### config.mk
export PLATFORM = ihp-sg13g2
export DESIGN_NAME = video_frame_mux
export DESIGN_NICKNAME = d
export VERILOG_FILES = /design/src/rtl/video_mux_pkg.sv /design/src/rtl/axi4_stream_skid.sv /design/src/rtl/video_frame_mux.sv
export SDC_FILE = /design/constraint.sdc
export NUM_CORES = 1
export LEC_CHECK = 0
export ABC_AREA = 1
export BUFFER_PORTS_ARGS = -buffer_cell sg13g2_buf_2
export CAP_MARGIN = 20
export CELL_PAD_IN_SITES_DETAIL_PLACEMENT = 1
export CELL_PAD_IN_SITES_GLOBAL_PLACEMENT = 1
export CORE_ASPECT_RATIO = 0.75
export CORE_MARGIN = 24
export CORE_UTILIZATION = 45
export DETAILED_ROUTE_END_ITERATION = 6
export PLACE_DENSITY_LB_ADDON = 0.05
export SYNTH_ARGS = -nofsm -noshare
export SYNTH_HDL_FRONTEND = slang
export SYNTH_HIERARCHICAL = 1
export SYNTH_SLANG_ARGS = --single-unit
### constraint.sdc
create_clock -name clk_i -period 3.5 [get_ports clk_i]
set_input_delay 0.525 -clock clk_i [delete_from_list [all_inputs] [get_ports clk_i]]
set_output_delay 0.525 -clock clk_i [all_outputs]
set_load 0.03 [all_outputs]
### src/rtl/video_mux_pkg.sv
// Shared types for the frame-aligned video selector: FSM state encoding and
// the channel-index width helper.
package video_mux_pkg;

    typedef enum logic [1:0] {
        ACQUIRE = 2'd0,
        LOCKED  = 2'd1,
        PEND    = 2'd2
    } mux_state_e;

    function automatic int ch_width(input int channels);
        return (channels > 1) ? $clog2(channels) : 1;
    endfunction

endpackage

### src/rtl/axi4_stream_skid.sv
// Two-entry AXI4-Stream register slice: registered outputs and a registered
// upstream ready, so the downstream ready never reaches the input side combinationally.
module axi4_stream_skid #(
    parameter int WIDTH = 18
) (
    input  logic             clk_i,
    input  logic             arst_n_i,
    input  logic [WIDTH-1:0] s_data_i,
    input  logic             s_valid_i,
    output logic             s_ready_o,
    output logic [WIDTH-1:0] m_data_o,
    output logic             m_valid_o,
    input  logic             m_ready_i
);

    logic [WIDTH-1:0] skid_q;
    logic             skid_valid_q;
    logic             ready_q;
    logic             s_fire;
    logic             out_free;

    assign s_fire    = s_valid_i && ready_q;
    assign out_free  = !m_valid_o || m_ready_i;
    assign s_ready_o = ready_q;

    // ready_q is low in reset and whenever the spare entry holds a beat.
    always_ff @(posedge clk_i or negedge arst_n_i) begin
        if (!arst_n_i) begin
            m_data_o     <= '0;
            m_valid_o    <= 1'b0;
            skid_q       <= '0;
            skid_valid_q <= 1'b0;
            ready_q      <= 1'b0;
        end else if (out_free) begin
            ready_q <= 1'b1;
            if (skid_valid_q) begin
                m_data_o     <= skid_q;
                m_valid_o    <= 1'b1;
                skid_valid_q <= 1'b0;
            end else if (s_fire) begin
                m_data_o  <= s_data_i;
                m_valid_o <= 1'b1;
            end else begin
                m_valid_o <= 1'b0;
            end
        end else if (s_fire) begin
            skid_q       <= s_data_i;
            skid_valid_q <= 1'b1;
            ready_q      <= 1'b0;
        end else begin
            ready_q <= !skid_valid_q;
        end
    end

endmodule

### src/rtl/video_frame_mux.sv
// N-to-1 AXI4-Stream video selector that only changes source on a clean frame
// boundary; unselected cameras are drained or held according to DRAIN_UNSEL.
module video_frame_mux
    import video_mux_pkg::*;
#(
    parameter int  CHANNELS    = 2,
    parameter int  DATA_WIDTH  = 16,
    parameter int  DRAIN_UNSEL = 1,
    parameter int  FCNT_WIDTH  = 16,
    localparam int CW          = ch_width(CHANNELS)
) (
    input  logic                           clk_i,
    input  logic                           arst_n_i,
    input  logic [CW-1:0]                  sel_i,
    input  logic [CHANNELS*DATA_WIDTH-1:0] s_tdata_i,
    input  logic [CHANNELS-1:0]            s_tvalid_i,
    input  logic [CHANNELS-1:0]            s_tuser_i,
    input  logic [CHANNELS-1:0]            s_tlast_i,
    output logic [CHANNELS-1:0]            s_tready_o,
    output logic [DATA_WIDTH-1:0]          m_tdata_o,
    output logic                           m_tvalid_o,
    output logic                           m_tuser_o,
    output logic                           m_tlast_o,
    input  logic                           m_tready_i,
    output logic [CW-1:0]                  active_ch_o,
    output logic                           locked_o,
    output logic [FCNT_WIDTH-1:0]          frame_cnt_o,
    output mux_state_e                     state_o
);

    // Handshake: a beat moves on a port at a rising edge where tvalid and tready
    // are both high; tvalid never waits on tready, and a raised tvalid holds its
    // payload steady until taken. tready may depend on tvalid/tuser of that port.
    localparam logic DRAIN = (DRAIN_UNSEL != 0);

    mux_state_e            state_q, state_d;
    logic [CW-1:0]         sel_q, active_q, cur_ch;
    logic                  sel_ok, cur_ok, run_q, last_tlast_q;
    logic                  in_valid, in_user, in_last, push, take_switch, skid_ready;
    logic [DATA_WIDTH-1:0] in_data;
    logic [FCNT_WIDTH-1:0] fcnt_q;
    logic [DATA_WIDTH+1:0] m_payload;

    always_comb begin
        cur_ch   = (state_q == ACQUIRE) ? sel_q : active_q;
        sel_ok   = (int'(sel_q) < CHANNELS);
        cur_ok   = (int'(cur_ch) < CHANNELS);
        in_valid = cur_ok && s_tvalid_i[cur_ch];
        in_user  = s_tuser_i[cur_ch];
        in_last  = s_tlast_i[cur_ch];
        in_data  = s_tdata_i[cur_ch*DATA_WIDTH +: DATA_WIDTH];
        // A SOF that follows a completed line end is the only place a pending switch may land.
        take_switch = (state_q == PEND) && sel_ok && (sel_q != active_q)
                      && in_valid && in_user && last_tlast_q;
    end

    always_ff @(posedge clk_i or negedge arst_n_i) begin
        if (!arst_n_i) state_q <= ACQUIRE;
        else           state_q <= state_d;
    end

    always_comb begin
        state_d = state_q;
        case (state_q)
            ACQUIRE: if (push) state_d = LOCKED;
            LOCKED:  if (sel_ok && (sel_q != active_q)) state_d = PEND;
            PEND: begin
                if (!sel_ok || (sel_q == active_q)) state_d = LOCKED;
                else if (take_switch)               state_d = ACQUIRE;
            end
            default: state_d = ACQUIRE;
        endcase
    end

    always_comb begin
        s_tready_o = run_q ? {CHANNELS{DRAIN}} : '0;
        push       = 1'b0;
        case (state_q)
            ACQUIRE: if (cur_ok && run_q) begin
                s_tready_o[cur_ch] = in_user ? skid_ready : 1'b1;
                push               = in_valid && in_user && skid_ready;
            end
            LOCKED, PEND: begin
                s_tready_o[cur_ch] = skid_ready && !take_switch;
                push               = in_valid && skid_ready && !take_switch;
            end
            default: ;
        endcase
    end

    always_ff @(posedge clk_i or negedge arst_n_i) begin
        if (!arst_n_i) begin
            sel_q        <= '0;
            active_q     <= '0;
            run_q        <= 1'b0;
            last_tlast_q <= 1'b1;
            fcnt_q       <= '0;
        end else begin
            sel_q <= sel_i;
            run_q <= 1'b1;
            if (state_q == ACQUIRE && push) active_q <= cur_ch;
            if (push) last_tlast_q <= in_last;
            if (m_tvalid_o && m_tready_i && m_tuser_o) fcnt_q <= fcnt_q + FCNT_WIDTH'(1);
        end
    end

    axi4_stream_skid #(.WIDTH(DATA_WIDTH + 2)) u_skid (
        .clk_i     (clk_i),
        .arst_n_i  (arst_n_i),
        .s_data_i  ({in_user, in_last, in_data}),
        .s_valid_i (push),
        .s_ready_o (skid_ready),
        .m_data_o  (m_payload),
        .m_valid_o (m_tvalid_o),
        .m_ready_i (m_tready_i)
    );

    assign m_tuser_o   = m_payload[DATA_WIDTH+1];
    assign m_tlast_o   = m_payload[DATA_WIDTH];
    assign m_tdata_o   = m_payload[DATA_WIDTH-1:0];
    assign active_ch_o = active_q;
    assign locked_o    = (state_q != ACQUIRE);
    assign frame_cnt_o = fcnt_q;
    assign state_o     = state_q;

endmodule

After elaboration in Yosys (flattened, before gate mapping):

Cells that the tools add are included.

* bits in registers: 61
* input bits: 42
* output and inout bits: 41
* word-level logic and storage cells: 79

* add/subtract/negate cells: 1
* order comparisons: 2
* equal/unequal tests: 7
* shift-type cells: 1
* mux-type cells: 30
* bitwise operators: 1
* reduce and logical (&&, ||, !) cells: 26

Operator list (count)
* $mux 18: 2
* $shiftx 32x6->16: 1
* $add 16x1->16 const B: 1
* $mux 1: 16
* $logic_and 1x1->1: 14
* $mux 2: 6
* $pmux 2 s3: 1
* $reduce_bool 2->1: 3
* $bwmux 2: 2
* $ne 2x2->1 const B: 2
* $pmux 2 s2: 1
* $reduce_and 2->1: 2
* $logic_not 1->1: 3
* $ne 3x2->1 const B: 1
* $reduce_and 3->1: 1
* $eq 2x1->1 const B: 1
* $eq 2x2->1 const B: 1
* $logic_not 2->1: 1
* $lt 1x2->1 const B: 1
* $pmux 1 s2: 1
* $reduce_or 2->1: 1
* $demux 1 s1: 1
* $eq 1x1->1: 1
* $ge 1x1->1 const B: 1
* 3 further kinds: 3

Longest topological paths before layout:

Gate-level depths: netlist of run 1.

* depth in word-level cells: 13
* gate-level depth with buffers: 15
* depth with buffers taken out: 14

Hierarchy:

Netlist of run 1, hierarchy kept.

By module, submodules not included
* axi4_stream_skid: times used 1, cells an instance 222, area an instance 3373.0 µm², seq. area each 1910.6 µm²
* video_frame_mux: times used 1, cells an instance 144, area an instance 2288.0 µm², seq. area each 1077.8 µm²

Least setup slack after synthesis of run 1:

OpenSTA, ideal clock, no wires.

* kind: flip-flop to output port
* start: reg state_q[0] (netlist: state_o[0])
* end: out s_tready_o[0]
* data arrival time: 1.303 ns
* required time: 2.975 ns
* slack: 1.672 ns
* stages on the path, launching flop included: 12
* path through: dfrbpq_1 > inv_1 > nand2_1 > nand2_1 > nand2_1 > nand2_1 > nand2_1 > nand4_1 > nand2_1 > nand2_1 > nand2_1 > nand3_1

* elaborated cells on any way between the ends: 25
* classes of those cells: 2 x order compare; 2 x eq/ne; 12 x mux; 9 x reduce/logical

RTL lines
* from (decl): RTL line video_frame_mux.sv:36 `mux_state_e state_q, state_d;`
* from (signal assigned): RTL line video_frame_mux.sv:59 `else state_q <= state_d;`
* $logic_not 2->1 (*): RTL line video_frame_mux.sv:45 `cur_ch = (state_q == ACQUIRE) ? sel_q : active_q;`
* $mux 1 (*): RTL line video_frame_mux.sv:45
* $mux 1 (not written as such) (*) (2 in a row): RTL line video_frame_mux.sv:49 `in_user = s_tuser_i[cur_ch];`
* named net in_user: RTL line video_frame_mux.sv:39 `logic in_valid, in_user, in_last, push, take_switch, skid_ready;`
* $logic_and 1x1->1 (2 in a row): RTL line video_frame_mux.sv:54 `&& in_valid && in_user && last_tlast_q;`
* $logic_not 1->1: RTL line video_frame_mux.sv:84 `s_tready_o[cur_ch] = skid_ready && !take_switch;`
* $logic_and 1x1->1: RTL line video_frame_mux.sv:84
* $bwmux 2: RTL line video_frame_mux.sv:84
* $pmux 2 s2 (*): RTL line video_frame_mux.sv:78 `case (state_q)`
* to (decl): RTL line video_frame_mux.sv:19 `output logic [CHANNELS-1:0] s_tready_o,`

The timed path passes the listed nets; every way through them passes the cells marked *. The select of a mux whose other input is x is not followed.

Worst setup path after layout of run 1:

Same ends and word-level chain as after synthesis.

==> impl_metrics.tcl, run 1 <==
set metrics [dict create \
    cp_top_family "simple AND/OR/NAND/NOR gates" \
    synth_nets 408 \
    io_pins 83 \
    synth_common_cells "nand2_1, dfrbpq_1, inv_1, nand3_1, o21ai_1" \
    post-route-min-period_ns 2.24 \
    tapCellCount 0 \
    p_comb_share_pct 31.5 \
    portBuffers 82 \
    grt_pass1_vias 2908 \
    wirelength_mm 12.3 \
    worstHoldPathType "reg -> reg" \
    ant_nets 0 \
    root_buffer "buf_4" \
    die_x_um 178 \
    timing.final.crit_share_pct 63.9 \
    clockPowerShare_pct 19.1 \
    yosysMostFrequentCell "nand2_1" \
    antennaDiodeCount 0 \
    cp_num_buf_inv 2 \
    rows 25 \
    clock_skew_ns 0.00586 \
    first_iter_violations 112 \
    tritoncts "done" \
    dieArea_um2 25800 \
    critPathLaunchType "register" \
    grt-ovfl-total 0 \
    worstSetupPathType "reg -> out" \
    outcome "finished, violations left" \
    synthToLayoutAreaGrowth_pct 21.2 \
    switchingPower_mw 0.843 \
    finalHoldViolCount 0 \
    synth_top_cell_area_share_pct 52.8 \
    hold_buffers 0 \
    power_density_nw_per_um2 411 \
    synth-main-ff-cell "dfrbpq_1" \
    worstHoldPathCells 1 \
    path_cells "inv_1, nand2_1, nand2_1, nand2_1, nand2_1, nand2_1, nand4_1, nand2_1, nand2_1, nand2_1, nand3_1, buf_2" \
    holdPathEnd "frame_cnt_o[15]$_DFFE_PN0P_" \
    cpMostUsedCell "nand2_1" \
    synth_seq_cells 61 \
    dpl-instance-area_um2 6450 \
    cts.sinks 61 \
    drv_fanout 1 \
    critPathRequiredTime_ns 2.97 \
    max_slew.worst_pin.slew_ns 0.311 \
    synth_cell_types 23 \
    groute.usage.overall_pct 6.60 \
    yosysTopAreaCell "dfrbpq_1" \
    ir_worst_vdd_mv 7.08 \
    gp_congestion 0.515 \
    fmax_mhz 447 \
    crit_path_max_incr_delay_ns 0.27 \
    nNetsFinal 522 \
    syn_area_um2 5660 \
    clk_latency_ns 0.33 \
    drc 0 \
    vias_per_cell 5.50 \
    via_count 2645 \
    grt_first_pass_wirelength_mm 19.1 \
    seq_power_share_pct 49.4 \
    wl_per_cell_um 25.5 \
    cts_resized 0 \
    ys_seq_area_share_pct 52.8 \
    cp_max_fo 8 \
    cts_inserted_buffers 17 \
    ys_top_cells_by_area "dfrbpq_1, nand2_1, mux2_1" \
    start_util_pct 46.4 \
    cts_setup_buffers 0 \
    grt_max_degree 17 \
    dr.pass1.iters 4 \
    synth_area_per_cell_um2 15.5 \
    fp.dieH_um 145 \
    ff2ff_path_depth 16 \
    nFillCells 862 \
    clkTransAtPathRegs_ns 0.03 \
    dp_hpwl_mm 9.77 \
    setup_viol 0 \
    arrival_ns 1.71 \
    cpMaxStageDelayCell "nand2_1" \
    power.leakage_nw 322 \
    clockBufferDepth 2 \
    final_area_um2 6860 \
    r2r_start "state_o[0]$_DFFE_PN0P_" \
    internal_power_mw 1.98 \
    rr_endpoint "u_skid/skid_q[2]$_DFFE_PN0P_" \
    yosysWarnings 4 \
    max_cap_violations 0 \
    timing.slew.headroom_pct 87.6 \
    violations "max-fanout violations" \
    drive_gt1_share_pct 24.9 \
    cp-end-kind "output port" \
    tns_ns 0 \
    antenna_found_initial 0 \
    post_synth_inst_count 366 \
    p_sw_share_pct 29.9 \
    cts.htree.levels 4 \
    hp-start "frame_cnt_o[15]$_DFFE_PN0P_" \
    rsz0062_at_grt "false" \
    drv_slew 0 \
    core_um2 12200 \
    rrSetupSlack_ns 1.31 \
]
[worst max-delay path by stage]
stage | cells after the start | slack, ns | to | startpoint
after floorplan | 11 | 1.67 | s_tready_o[0] | state_o[0]$_DFFE_PN0P_
after global placement | 16 | 1.48 | u_skid/skid_q[0]$_DFFE_PN0P_ | state_o[0]$_DFFE_PN0P_
after detailed placement | 16 | 1.31 | u_skid/skid_q[2]$_DFFE_PN0P_ | state_o[0]$_DFFE_PN0P_
after CTS | 12 | 1.23 | s_tready_o[0] | state_o[0]$_DFFE_PN0P_
after global routing | 12 | 1.01 | s_tready_o[1] | state_o[0]$_DFFE_PN0P_
final | 12 | 1.26 | s_tready_o[0] | state_o[0]$_DFFE_PN0P_
[worst register-to-register path, stage by stage (launching register included)]
cell,delay [ns]
dfrbpq_1,0.20
inv_1,0.06
nand2_1,0.08
nand2_1,0.08
nand2_1,0.20
nand2_1,0.13
nand2_1,0.10
and2_1,0.12
nand3_1,0.16
nand2_1,0.11
nand2_2,0.08
nor2_2,0.12
buf_1,0.15
buf_1,0.17
buf_1,0.18
nand2_1,0.08
o21ai_1,0.05
[layer usage]
metal / up-vias / GRT usage, % / routed length [µm]
Metal1: 1431 / - / -
Metal2: 1199 / 15.8 / 6450
Metal3: 15 / 11.1 / 5740
Metal4: 0 / 0 / 71
Metal5: - / 0 / 0
[logic make-up (layout without fill, tap and decap cells)]
family	count (synthesis)	count (layout)	share of synthesized area (%)
flops	61	61	52.8
buf+inv	48	163	5.99
compound gates	31	31	4.97
simple gates	198	198	28.2
other cells	1	1	0.128
mux	16	16	5.13
xor+xnor	11	11	2.82
[cells in the final DEF, fill, tap and decap left out]
master | netlist | routed
buf_1 | 5 | 26
nor2b_1 | 4 | 4
nor2_2 | 4 | 4
buf_8 | 2 | 16
nand2_2 | 15 | 15
nand4_1 | 3 | 3
inv_4 | 1 | 1
dfrbpq_1 | 61 | 61
and2_1 | 1 | 1
a21oi_1 | 11 | 11
nor2_1 | 7 | 7
nand3_1 | 31 | 31
buf_4 | 1 | 1
nand2_1 | 128 | 128
xor2_1 | 4 | 4
nor2b_2 | 1 | 1
nand2b_1 | 4 | 4
tiehi | 1 | 1
xnor2_1 | 7 | 7
o21ai_1 | 20 | 20
inv_1 | 34 | 37
mux2_1 | 16 | 16
buf_2 | 5 | 82
[metrics by stage]
stage	setup slack, ns	cells	hold slack, ns	util [%]	power (mW)
3_3_place_gp	1.48	461	0.273	52.9	2.28
2_1_floorplan	1.67	366	0.276	-	2.00
5_1_grt	1.01	481	0.255	56.2	3.00
4_1_cts	1.23	481	0.265	56.2	2.86
3_5_place_dp	1.31	461	0.273	52.9	2.30
6_report	1.26	481	0.281	56.2	2.82
[sequential cells by signal, indices dropped and copies added (netlist names)]
signal,count
active_ch_o,1
frame_cnt_o,16
last_tlast_q,1
run_q,1
sel_q,1
state_o,2
u_skid/m_data_o,18
u_skid/m_valid_o,1
u_skid/s_ready_o,1
u_skid/skid_q,18
u_skid/skid_valid_q,1
[final cells by class]
| class | count | area, µm² | share of cell area, % |
|---|---|---|---|
| Clock buffer | 17 | 392 | 5.71 |
| Clock inverter | 3 | 16.3 | 0.238 |
| Inverter | 35 | 196 | 2.86 |
| Multi-Input combinational cell | 256 | 2330 | 33.9 |
| Sequential cell | 61 | 2990 | 43.6 |
| Tie cell | 1 | 7.26 | 0.106 |
| Timing Repair Buffer | 108 | 933 | 13.6 |
[power groups by stage]
stage / registers (mW) / logic, mW / clock network (mW)
after floorplan: 1.50 / 0.500 / 0
final: 1.39 / 0.888 / 0.538
after global routing: 1.41 / 0.999 / 0.584
after detailed placement: 1.40 / 0.897 / 0
after global placement: 1.39 / 0.883 / 0
after CTS: 1.40 / 0.909 / 0.553
Note: power is estimated with default switching activity, not from simulation.
==> run 2, diff against run 1 <==
- CORE_UTILIZATION: 45 -> 38
- clock period: 3.5 -> 1.85 ns (I/O delays scaled with it)
==> impl_metrics.tcl, run 2 (synthesized netlist as in run 1, its figures left out) <==
set metrics [dict create \
    outcome "finished, violations left" \
    violations "max-fanout violations" \
    first_iter_violations 79 \
    clkTransAtPathRegs_ns 0.03 \
    vias_per_cell 5.43 \
    dp_hpwl_mm 10.1 \
    drv_slew 0 \
    path_cells "inv_1, nand2_2, nand2_2, nand3_1, nand2_2, nand4_1, nand2_1, nand2_1, nand2_1, nand3_1, buf_2" \
    portBuffers 82 \
    setup_viol 0 \
    critPathRequiredTime_ns 1.57 \
    clk_latency_ns 0.29 \
    drc 0 \
    clock_skew_ns 0.00908 \
    nNetsFinal 527 \
    cpMaxStageDelayCell "dfrbpq_2" \
    io_pins 83 \
    timing.slew.headroom_pct 90.2 \
    drive_gt1_share_pct 28.0 \
    gp_congestion 0.493 \
    cts_inserted_buffers 17 \
    rows 27 \
    power_density_nw_per_um2 839 \
    register_area_um2 2990 \
    multi_input_area_um2 2360 \
    cts.sinks 61 \
    worstHoldPathType "in -> reg" \
    critPathLaunchType "register" \
    ant_nets 0 \
    finalPower_mw 6.13 \
    arrival_ns 1.42 \
    dr.pass1.iters 4 \
    wirelength_mm 12.6 \
    post-route-min-period_ns 1.70 \
    root_buffer "buf_8" \
    ir_worst_vdd_mv 10.0 \
    max_slew.worst_pin.slew_ns 0.245 \
    cp_max_fo 4 \
    dp_cells 465 \
    cts.htree.levels 4 \
    drv_fanout 1 \
    nFillCells 986 \
    dieArea_um2 29000 \
    grt_pass1_vias 2961 \
    via_count 2637 \
    startpoint "state_o[1]$_DFFE_PN0P_" \
    tapCellCount 0 \
    grt_first_pass_wirelength_mm 19.5 \
    crit_path_max_incr_delay_ns 0.19 \
    fmax_mhz 587 \
    power.leakage_nw 447 \
    fp.dieH_um 154 \
    fin_cells 486 \
    antenna_found_initial 0 \
    grt_max_degree 17 \
    core_um2 14400 \
    wl_per_cell_um 25.8 \
    layout_common_cells "nand2_1, buf_2, dfrbpq_1" \
    worstSetupPathType "reg -> out" \
    grt-ovfl-total 0 \
    hp-start "sel_i" \
    clockBufferDepth 2 \
    tns_ns 0 \
    start_util_pct 39.4 \
    drt-metal2-wl_mm 6.91 \
    dr_wl_metal4_um 69 \
    synthToLayoutAreaGrowth_pct 28.9 \
    timing.final.crit_share_pct 92.0 \
    antennaDiodeCount 0 \
    final_common_cell "nand2_1" \
    tritoncts "done" \
    die_x_um 189 \
    cp-end-kind "output port" \
    max_cap_violations 0 \
    groute.usage.overall_pct 5.90 \
    metal3_length_mm 5.58 \
    r2r_start "state_o[1]$_DFFE_PN0P_" \
    finalHoldViolCount 0 \
]
run 2: cell types whose count changed in the layout (fill, tap and decap cells not counted), sizes merged:
cell  before  now
buf      125  130
run 2: cell type report:
cell class                 instances  area share [%]
clock buffer                      17            10.3
inverter                          35            2.71
sequential                        61            41.0
timing repair buffer             113            13.3
tie                                1          0.0994
multi-input combinational        256            32.4
clock inverter                     3           0.224
run 2: path summary, 6_finish.rpt:
path                            cells past startpoint  slack, ns                         endpoint
max in group asynchronous                           3       1.15  u_skid/m_data_o[13]$_DFFE_PN0P_
worst max register to register                     14       0.21   u_skid/m_data_o[5]$_DFFE_PN0P_
worst min-delay path                                1       0.08                  sel_q$_DFF_PN0_
worst min register to register                      1       0.28      frame_cnt_o[15]$_DFFE_PN0P_
min in group asynchronous                           1       0.23     u_skid/skid_q[9]$_DFFE_PN0P_
worst max-delay path                               11       0.15                    s_tready_o[1]
run 2: per-layer routing:
layer   GRT usage, %  share of wire (%)  vias up
Metal1             -                  -     1447
Metal3          9.68                 44       17
Metal2          14.5                 55     1173
Metal5             0                  0        -
Metal4             0               0.55        0
run 2: what timing repair did:
item / 4_1_cts / 5_1_grt
hold buffers: 0 / 0
setup buffers: 0 / 1
resized for setup: 1 / 12
endpoints found under the setup margin: 2 / 37
gates cloned: 0 / 0
pin swaps: 0 / 2
hold endpoints to repair: 0 / 0
run 2: metrics by stage:
stage | worst slack (ns) | utilization (%) | hold WS, ns | area, µm²
after floorplan | 0.0952 | - | 0.276 | 5660
after global placement | 0.243 | 45.2 | 0.274 | 6480
after detailed placement | 0.0627 | 45.2 | 0.272 | 6480
after CTS | 0.000370 | 50.5 | 0.0682 | 7250
after global routing | -0.00477 | 50.9 | 0.0729 | 7300
final | 0.148 | 50.9 | 0.0829 | 7300
run 2: critical path: cells and delay by family, from the launching register on:
kind / cells / cell delay (ns)
simple gates: 9 / 0.76
flops: 1 / 0.19
buf+inv: 2 / 0.18
run 2: power breakdown:
group | switching, mW | total (mW) | internal [mW]
combinational | 1.03 | 1.70 | 0.661
sequential | 0.200 | 2.65 | 2.45
clock | 0.483 | 1.78 | 1.29
==> run 3, diff against run 2 <==
- SYNTH_HIERARCHICAL: 1 -> unset
==> impl_metrics.tcl, run 3 <==
set metrics [dict create \
    outcome "finished, violations left" \
    violations "max-fanout violations" \
    critPathRequiredTime_ns 1.57 \
    worstSetupPathType "reg -> out" \
    post-route-min-period_ns 1.73 \
    clockBufferDepth 2 \
    final_area_um2 7250 \
    synth_compound_area_share_pct 10.2 \
    yosysTopAreaCell "dfrbpq_1" \
    ant_nets 0 \
    tapCellCount 0 \
    cp_max_fo 4 \
    timing.final.crit_share_pct 93.3 \
    grt-ovfl-total 0 \
    yosysMostFrequentCell "dfrbpq_1" \
    core_um2 14300 \
    via_count 2694 \
    die_x_um 188 \
    max_cap_violations 0 \
    groute.usage.overall_pct 6.18 \
    synth-simple-area-share_pct 27.2 \
    finalHoldViolCount 0 \
    vias_per_cell 5.64 \
    tritoncts "done" \
    grt_use_metal3_pct 10.4 \
    drv_fanout 1 \
    dr.pass1.iters 4 \
    dpl-instance-area_um2 6410 \
    portBuffers 82 \
    antenna_found_initial 0 \
    clock_skew_ns 0.00811 \
    grt-busiest-layer "Metal2" \
    dieArea_um2 28900 \
    critPathLaunchType "register" \
    worst_slack_ns 0.123 \
    ys_top_cells_by_area "dfrbpq_1, nand2_1, o21ai_1" \
    wirelength_mm 13.1 \
    synthToLayoutAreaGrowth_pct 29.0 \
    cp-end-kind "output port" \
    io_pins 83 \
    cts.sinks 61 \
    fmax_mhz 579 \
    drc 0 \
    drv_slew 0 \
    dp_hpwl_mm 10.5 \
    timing.slew.headroom_pct 89.6 \
    arrival_ns 1.45 \
    ys_seq_area_share_pct 53.2 \
    power_density_nw_per_um2 842 \
    hold_buffers 0 \
    cts.htree.levels 4 \
    dp_slack_ns 0.248 \
    worstHoldPathType "in -> reg" \
    setup_viol 0 \
    synth_xor_area_share_pct 3.62 \
    use_metal4_pct 0 \
    synth_comb_area_leader "simple AND/OR/NAND/NOR gates" \
    drive_gt1_share_pct 29.3 \
    nNetsFinal 519 \
    tns_ns 0 \
    post_synth_inst_count 350 \
    rows 27 \
    synth_seq_cells 61 \
    syn_area_um2 5620 \
    start_util_pct 39.3 \
    gp_congestion 0.510 \
    first_iter_violations 139 \
    synth_common_cells "dfrbpq_1, nand2_1, o21ai_1, nand3_1" \
    power.leakage_nw 447 \
    antennaDiodeCount 0 \
    wl_per_cell_um 27.4 \
    synth_nets 392 \
    muxShareOfSynthArea_pct 0 \
    clk_latency_ns 0.29 \
    synth_cell_types 25 \
    max_slew.worst_pin.slew_ns 0.261 \
    clkTransAtPathRegs_ns 0.03 \
    layout_common_cells "buf_2, dfrbpq_1, nand2_1" \
    cts_inserted_buffers 17 \
    grt_max_degree 17 \
    final_common_cell "buf_2" \
    synth-main-ff-cell "dfrbpq_1" \
    grt_first_pass_wirelength_mm 20.2 \
    grt_pass1_vias 3049 \
    yosysWarnings 1 \
    synth_top_cell_area_share_pct 53.2 \
    metal2_usage_pct 14.8 \
    nFillCells 981 \
    finalPower_mw 6.10 \
    fp.dieH_um 153 \
    root_buffer "buf_8" \
    ir_worst_vdd_mv 12.0 \
    synth_area_per_cell_um2 16.1 \
]
## run 3: layout make-up
type	count	area, µm²	share of cell area, %
sequential	61	2990	41.3
clock buffer	17	749	10.3
clock inverter	3	16.3	0.225
inverter	16	94.3	1.30
timing repair buffer	125	1060	14.6
multi-input combinational	255	2320	32.1
tie	1	7.26	0.100
## run 3: final timing paths
check	slack, ns	start	end	cells past startpoint
min in group asynchronous	0.22	arst_n_i	u_skid.skid_q[0]$_DFFE_PN0P_	1
max in group asynchronous	1.05	arst_n_i	u_skid.skid_q[3]$_DFFE_PN0P_	3
min reg2reg	0.28	frame_cnt_o[15]$_DFFE_PN0P_	frame_cnt_o[15]$_DFFE_PN0P_	1
max	0.12	state_o[0]$_DFFE_PN0P_	s_tready_o[1]	10
max reg2reg	0.20	state_o[1]$_DFFE_PN0P_	u_skid.m_data_o[6]$_DFFE_PN0P_	12
min	0.07	sel_i	sel_q$_DFF_PN0_	1
## run 3: repair_timing
item / 4_1_cts / 5_1_grt
endpoints found under the setup margin: 0 / 3
resized for setup: 0 / 10
setup buffers: 0 / 6
## run 3: worst max-delay path, cell delays in order (launching register included)
cell      delay, ns
dfrbpq_2       0.21
nor2_2         0.09
nand2b_1       0.10
nand2_2        0.05
nand2_2        0.06
nand2_2        0.05
nand4_1        0.13
and2_2         0.14
o21ai_1        0.10
nand3_1        0.10
buf_2          0.13
## run 3: cell families after synthesis
kind of cell	count (synthesis)
AND/OR/NAND/NOR	178
buffers and inverters	33
AO/OA/AOI/OAI	63
other	1
flip-flops	61
XOR/XNOR	14
## run 3: stage by stage
| stage | hold WS (ns) | std cells | utilization, % |
|---|---|---|---|
| after floorplan | 0.268 | 350 | - |
| after CTS | 0.0563 | 472 | 50.2 |
| after global routing | 0.0479 | 478 | 50.7 |
| after global placement | 0.271 | 452 | 44.8 |
| after detailed placement | 0.274 | 452 | 44.8 |
| final | 0.0742 | 478 | 50.7 |
## run 3: layer usage
| layer | share of wire [%] | up-vias | wire (µm) |
|---|---|---|---|
| Metal5 | 0 | - | 0 |
| Metal4 | 0.11 | 0 | 14 |
| Metal3 | 47 | 9 | 6110 |
| Metal2 | 53 | 1237 | 6960 |
| Metal1 | - | 1448 | - |
## run 3: report_power, final
group,internal (mW),switching [mW]
logic,0.592,1.10
registers,2.43,0.185
clock network,1.30,0.502
total,4.32,1.78
